**src/rtl/ternary_neuron_acc.sv**
```systemverilog
// ternary_neuron_acc: accumulates signed (pos_cnt - neg_cnt) chunk beats of one
//   ternary-weight neuron, then holds the pre-activation sum and the threshold
//   activation until the consumer takes it.
// Ports: clk/rst (async active-high); in_valid/in_ready + pos_cnt/neg_cnt/in_last
//   form the beat input; out_valid/out_ready + out_sum/out_act/out_err form the
//   result output.
// Latency: out_valid rises 1 clock after the accepted last beat. in_ready is low
//   while a result is held, including the cycle it is taken.
// Build option: define ACC_SAT_EN to saturate the accumulator; otherwise it wraps.
module ternary_neuron_acc #(
  parameter int                        ACC_W     = 10,
  parameter int                        MAX_BEATS = 8,
  parameter logic signed [ACC_W-1:0]   THRESH    = '0
) (
  input  logic                     clk,
  input  logic                     rst,
  input  logic                     in_valid,
  output logic                     in_ready,
  input  logic [4:0]               pos_cnt,
  input  logic [4:0]               neg_cnt,
  input  logic                     in_last,
  output logic                     out_valid,
  input  logic                     out_ready,
  output logic signed [ACC_W-1:0]  out_sum,
  output logic                     out_act,
  output logic                     out_err
);

  typedef enum logic [1:0] {IDLE, ACC, OUT} state_t;

  localparam logic [3:0]              MAX_CNT = 4'(MAX_BEATS);
  localparam logic signed [ACC_W-1:0] ZERO    = '0;
  localparam logic                    RST_ACT = (ZERO >= THRESH);

  state_t                   state, state_nxt;
  logic signed [ACC_W-1:0]  acc, acc_nxt;
  logic [3:0]               beat_cnt;
  logic                     err_flag;
  logic                     accept, last_beat, out_take, over_beat;
  logic signed [5:0]        diff;
  logic signed [ACC_W-1:0]  diff_ext;

  assign in_ready  = (state != OUT);
  assign out_valid = (state == OUT);
  assign accept    = in_valid && in_ready;
  // A single-beat neuron closes on every beat, whatever in_last says.
  assign last_beat = in_last || (MAX_BEATS == 1);
  assign out_take  = out_valid && out_ready;
  assign over_beat = (beat_cnt == MAX_CNT);

  // Counts up to 31 are accepted unchecked; 6 signed bits hold -31..31.
  assign diff     = $signed({1'b0, pos_cnt}) - $signed({1'b0, neg_cnt});
  assign diff_ext = ACC_W'(diff);

`ifdef ACC_SAT_EN
  logic [ACC_W:0] wide;
  always_comb begin
    wide    = {acc[ACC_W-1], acc} + {diff_ext[ACC_W-1], diff_ext};
    acc_nxt = wide[ACC_W-1:0];
    // Top two bits disagree only when the true sum left the ACC_W range.
    if (wide[ACC_W] != wide[ACC_W-1]) begin
      acc_nxt = wide[ACC_W] ? {1'b1, {(ACC_W-1){1'b0}}} : {1'b0, {(ACC_W-1){1'b1}}};
    end
  end
`else
  assign acc_nxt = acc + diff_ext;
`endif

  always_ff @(posedge clk or posedge rst) begin
    if (rst) begin
      state <= IDLE;
    end else begin
      state <= state_nxt;
    end
  end

  always_comb begin
    state_nxt = state;
    case (state)
      IDLE, ACC: begin
        if (accept) begin
          state_nxt = last_beat ? OUT : ACC;
        end
      end
      OUT: begin
        if (out_ready) begin
          state_nxt = IDLE;
        end
      end
      default: state_nxt = IDLE;
    endcase
  end

  always_ff @(posedge clk or posedge rst) begin
    if (rst) begin
      acc      <= '0;
      beat_cnt <= '0;
      err_flag <= 1'b0;
      out_sum  <= '0;
      out_act  <= RST_ACT;
      out_err  <= 1'b0;
    end else if (out_take) begin
      acc      <= '0;
      beat_cnt <= '0;
      err_flag <= 1'b0;
    end else if (accept) begin
      acc <= acc_nxt;
      // Counter parks at 15 so a runaway neuron cannot wrap it back to 0.
      if (beat_cnt != 4'hF) begin
        beat_cnt <= beat_cnt + 4'd1;
      end
      if (over_beat) begin
        err_flag <= 1'b1;
      end
      if (last_beat) begin
        out_sum <= acc_nxt;
        out_act <= (acc_nxt >= THRESH);
        out_err <= err_flag | over_beat;
      end
    end
  end

endmodule
```
**config.mk**
```make
export PLATFORM = asap7
export DESIGN_NAME = ternary_neuron_acc
export DESIGN_NICKNAME = d
export VERILOG_FILES = /design/src/rtl/ternary_neuron_acc.sv
export SDC_FILE = /design/constraint.sdc
export NUM_CORES = 1
export LEC_CHECK = 0
export ABC_AREA = 1
export BUFFER_PORTS_ARGS = -buffer_cell BUFx2_ASAP7_75t_R
export CORE_MARGIN = 2
export CORE_UTILIZATION = 58
export CORNER = TC
export CTS_CLUSTER_DIAMETER = 5
export DETAILED_ROUTE_END_ITERATION = 8
export GPL_TIMING_DRIVEN = 0
export PLACE_DENSITY = 0.92
export SLEW_MARGIN = 20
export SYNTH_ARGS = -nofsm -noshare
export SYNTH_HDL_FRONTEND = slang
export SYNTH_SLANG_ARGS = --single-unit
```
**constraint.sdc**
```tcl
# times in ps, capacitances in fF
create_clock -name clk -period 560 [get_ports clk]
set_clock_uncertainty 15 [all_clocks]
set_input_delay 112 -clock clk [delete_from_list [all_inputs] [get_ports clk]]
set_output_delay 112 -clock clk [all_outputs]
set_load 2 [all_outputs]
```
### Word-level counts from Yosys, hierarchy flattened

Cells that the tools add are included.
W data, S select, Z words.

| word-level totals | value |
|---|---|
| flip-flop bits (word level) | 29 |
| latch bits | 0 |
| RAM bits | 0 |
| memory bits (read-only) | 0 |
| bits of input ports | 15 |
| output and inout port bits | 14 |
| logic and storage cells | 43 |
| memories | 0 |

| cells by class | value |
|---|---|
| $add $sub $neg | 3 |
| multiply operators | 0 |
| divide/modulo/power cells | 0 |
| order comparisons | 1 |
| eq/ne operators | 7 |
| shift-type cells | 0 |
| mux-type cells | 12 |
| bitwise operators | 2 |
| reduce and logical (&&, ||, !) cells | 11 |

Operators by type and width:

| kind | count |
|---|---|
| $mux W10 | 2 |
| $mux W4 | 3 |
| $add A10 B6 Y10 | 1 |
| $ge A10 B1 Y1 const B | 1 |
| $mux W2 | 3 |
| $reduce_and A2 Y1 | 3 |
| $reduce_bool A2 Y1 | 3 |
| $sub A5 B5 Y6 | 1 |
| $add A4 B1 Y4 const B | 1 |
| $eq A4 B4 Y1 const B | 1 |
| $ne A2 B2 Y1 const B | 2 |
| $ne A4 B4 Y1 const B | 1 |
| $pmux W2 S2 | 1 |
| $mux W1 | 3 |
| $reduce_and A3 Y1 | 1 |
| $eq A2 B1 Y1 const B | 1 |
| $eq A2 B2 Y1 const B | 1 |
| $logic_and A1 B1 Y1 | 2 |
| $logic_not A2 Y1 | 1 |
| $ne A2 B1 Y1 const B | 1 |
| $reduce_or A2 Y1 | 1 |
| $not A1 Y1 | 1 |
| $or A1 B1 Y1 | 1 |

### Depth between registers and ports, before layout

| depth | value |
|---|---|
| depth in word-level cells | 4 |
| gate-level depth with buffers | 15 |

### Least setup slack after synthesis

No wires, ideal clock.

| timing | value |
|---|---|
| kind | input to register |
| start point | input neg_cnt[0] |
| end point | register out_sum[9] |
| library setup time | 28.0 ps |
| data arrival time | 477.0 ps |
| data required time | 517.0 ps |
| setup slack | 39.9 ps |
| cell stages on the path | 14 |
| buffers on the path | 0 |
| cells stage by stage | INVx1 -> NOR2x1 -> FAx1 -> INVx1 -> FAx1 -> FAx1 -> INVx1 -> AOI21x1 -> AOI21x1 -> OAI21x1 -> NOR2x1 -> AOI21x1 -> XNOR2x2 -> OAI21x1 |

| on the way | value |
|---|---|
| word-level cells in the longest chain between the ends | 2 |

Ends and longest elaborated chain:

| element | RTL line | text |
|---|---|---|
| start, declared | 20 | `input logic [4:0] neg_cnt,` |
| $sub A5 B5 Y6 | 52 | `assign diff = $signed({1'b0, pos_cnt}) - $signed({1'b0, neg_cnt});` |
| $add A10 B6 Y10 | 66 | `assign acc_nxt = acc + diff_ext;` |
| end signal, assigned | 116 | `out_sum <= acc_nxt;` |
| end, declared | 24 | `output logic signed [ACC_W-1:0] out_sum,` |

No other way between the ends.
A chain may end at the register's enable or synchronous reset.

### Worst setup path after layout

Same ends and word-level chain as after synthesis.

==> reports/results.tsv <==
metric	value	unit
regToRegEndpoint	out_sum[9]	
finalCriticalPeriod	526	ps
numPortBuffers	27	
start_util	59.8	%
grt_pass1_wl	862	um
layout-drive-gt1-share	22.6	%
drc	0	
finalHoldViolCount	0	
switching_share	42.0	%
syn_inst	236	
clockBufferDepth	2	
hold_buffers	0	
outcome	finished, final reports clean	
m4_usage	2.77	%
clock_sinks	29	
synth_area_per_cell	0.127	um^2
path_cells	BUFx2 > INVx1 > NOR2x1 > FAx1 > INVx1 > FAx1 > FAx1 > INVx1 > AOI21x1 > AOI21x1 > OAI21x1 > NOR2x1 > AOI21x1 > XNOR2x2 > OAI21x1	
critPathSlowestCell	FAx1	
rows	26	
worstHoldPathCells	3	
pwr-share-comb	56.6	%
die_w	11.2	um
powerDensity	10600	nW/um^2
synth_common_cells	INVx1 (57), DFFASRHQNx1 (29), NOR2x1 (28)	
fin_cells	353	
slew_viol_final	0	
synth_area	29.9	um^2
synth-main-ff-cell	DFFASRHQNx1	
wl	516	um
hold_ws	53.6	ps
final_util	71.6	%
min_from	out_sum[7]	
design.core.area	50.0	um^2
grt.m2_usage	10.5	%
reg2reg_slack	185	ps
p_switching	0.160	mW
critPathKind	primary input to register	
cp.required	574	ps
netlist_top_cells_area	DFFASRHQNx1 (37%), INVx1 (8.3%), NOR2x1 (8.2%)	
synth.most_common_cell	INVx1	
die_area	125	um^2
hp-class	register to register	
rsz0062_at_grt	false	
dpl.hpwl	431	um
synth-async-reset-ratio	100	%
p_clk_share	12.9	%
grtUsageTotal	5.31	%
grt_busiest_layer	M3	
clock_latency	49	ps
via_per_inst	5.89	
yosys_warnings	1	
syn_to_final_growth	19.8	%
ant_nets	0	
gr-total-overflow	0	
crit_path_start_kind	primary input	
num_vias	2078	
reg2regPathDepth	12	
max_stage_delay	84	ps
cts_setup_buffers	0	
ys_types	26	
yosysTopAreaCellShare	36.8	%
fmax	1.90	GHz
p_seq_share	30.5	%
irDropWorstVdd	2.46	mV
cts_htree_levels	2	
leakage	21.4	nW
ys_seq_elements	29	
placed_area	34.6	um^2
crit_path_end_kind	register	
path_clk_slew	29	ps
io_pins	29	
yosysTopAreaCell	DFFASRHQNx1	
cp_max_fo	4	
power	0.381	mW
wire_per_inst	1.46	um
grt_use_m3	11.2	%
cts_tree	done	
grt_pass1_vias	1955	
worstPathArrival	540	ps
min_to	out_sum[7]	
drtIter0Drc	70	
setup_violations	0	
reg2reg_from	acc[0]	
numCtsBuffers	5	
fin_crit_sh	93.9	%
worstMarginPinSlew	106	ps
p_int	0.221	mW
cts_root_buf	BUFx2	
ys_seq_area_share	36.8	%
dp.cells	343	
max-cap-violations	0	
nets	320	
place_congestion	0.558	
die_y	11.2	um
antenna_cells	0	
cts_resized	0	
relSlewSlack	67.0	%
drt-pass1-iter-count	2	
grt_start_max_net_pins	30	
stdcell_area	35.8	um^2
## state kept, by name (all words and copies together) (netlist names)
register and count:
beat_cnt 4, out_sum 10, acc 10, err_flag 1
out_err 1, state 2, out_act 1
## metal layers
layer,up-vias,routed length (um)
M7,-,0
M6,0,0
M5,0,16
M4,19,63
M3,120,267
M2,1120,168
M1,819,-
## final cells by class
cell class | instances | area, um^2
plain buffers | 3 | 0.292
clock buffers | 8 | 0.919
fillers | 266 | 14.2
inverters | 60 | 2.70
multi-input cells | 143 | 15.9
flip-flops and latches | 29 | 11.0
well taps | 52 | 1.52
tie cells | 29 | 1.27
repair buffers | 29 | 2.26
## power by group through the flow
stage          logic (mW)  clock network (mW)  registers (mW)
6_report            0.215              0.0491           0.116
5_1_grt             0.227              0.0512           0.118
4_1_cts             0.216              0.0494           0.116
3_5_place_dp        0.215                   0           0.118
3_3_place_gp        0.211                   0           0.118
2_1_floorplan       0.184                   0           0.116
## cells in the final DEF (no fill, tap or decap), types with 3 or more instances in the layout
| cell | instances |
|---|---|
| XOR2x2 | 11 |
| NAND2x1 | 21 |
| OAI21x1 | 18 |
| OA21x2 | 4 |
| FAx1 | 5 |
| AOI21x1 | 18 |
| TIEHIx1 | 29 |
| BUFx2 | 34 |
| NOR2x1 | 28 |
| AND2x2 | 4 |
| BUFx6f | 3 |
| AO32x1 | 6 |
| INVx1 | 57 |
| DFFASRHQNx1 | 29 |
| AO21x1 | 14 |
## through the flow
stage / setup WS (ps) / setup TNS, ps
2_1_floorplan: 39.9 / 0
6_report: 34.2 / 0
3_5_place_dp: -22.9 / -104
5_1_grt: 17.1 / 0
4_1_cts: 33.1 / 0
3_3_place_gp: -11.5 / -26.9
## critical path: cells and delay by family
| family | cells | cell delay [ps] |
|---|---|---|
| AND/OR/NAND/NOR | 2 | 33 |
| adder cells (fa/ha/maj) | 3 | 164 |
| buffers and inverters | 4 | 89 |
| XOR/XNOR | 1 | 42 |
| AO/OA/AOI/OAI | 5 | 97 |
## how the worst max path moves through the flow
stage | cells past startpoint | end | from
final | 15 | out_sum[9] | neg_cnt[0]
after global routing | 15 | out_sum[9] | neg_cnt[0]
after CTS | 15 | out_sum[9] | neg_cnt[0]
after detailed placement | 15 | out_sum[9] | neg_cnt[0]
after global placement | 15 | out_sum[9] | neg_cnt[0]
after floorplan | 14 | out_sum[9] | neg_cnt[0]
## kinds of logic after synthesis
group | after synthesis | synth area share, %
adders and majority gates | 5 | 3.41
buffers and inverters | 63 | 10.0
xor gates and xnor gates | 13 | 6.97
DFF | 29 | 36.8
other | 1 | 0.146
AOI/OAI and AO/OA | 65 | 24.0
and+or+nand+nor | 60 | 18.7
No activity file was read; power rests on OpenSTA's default activity.
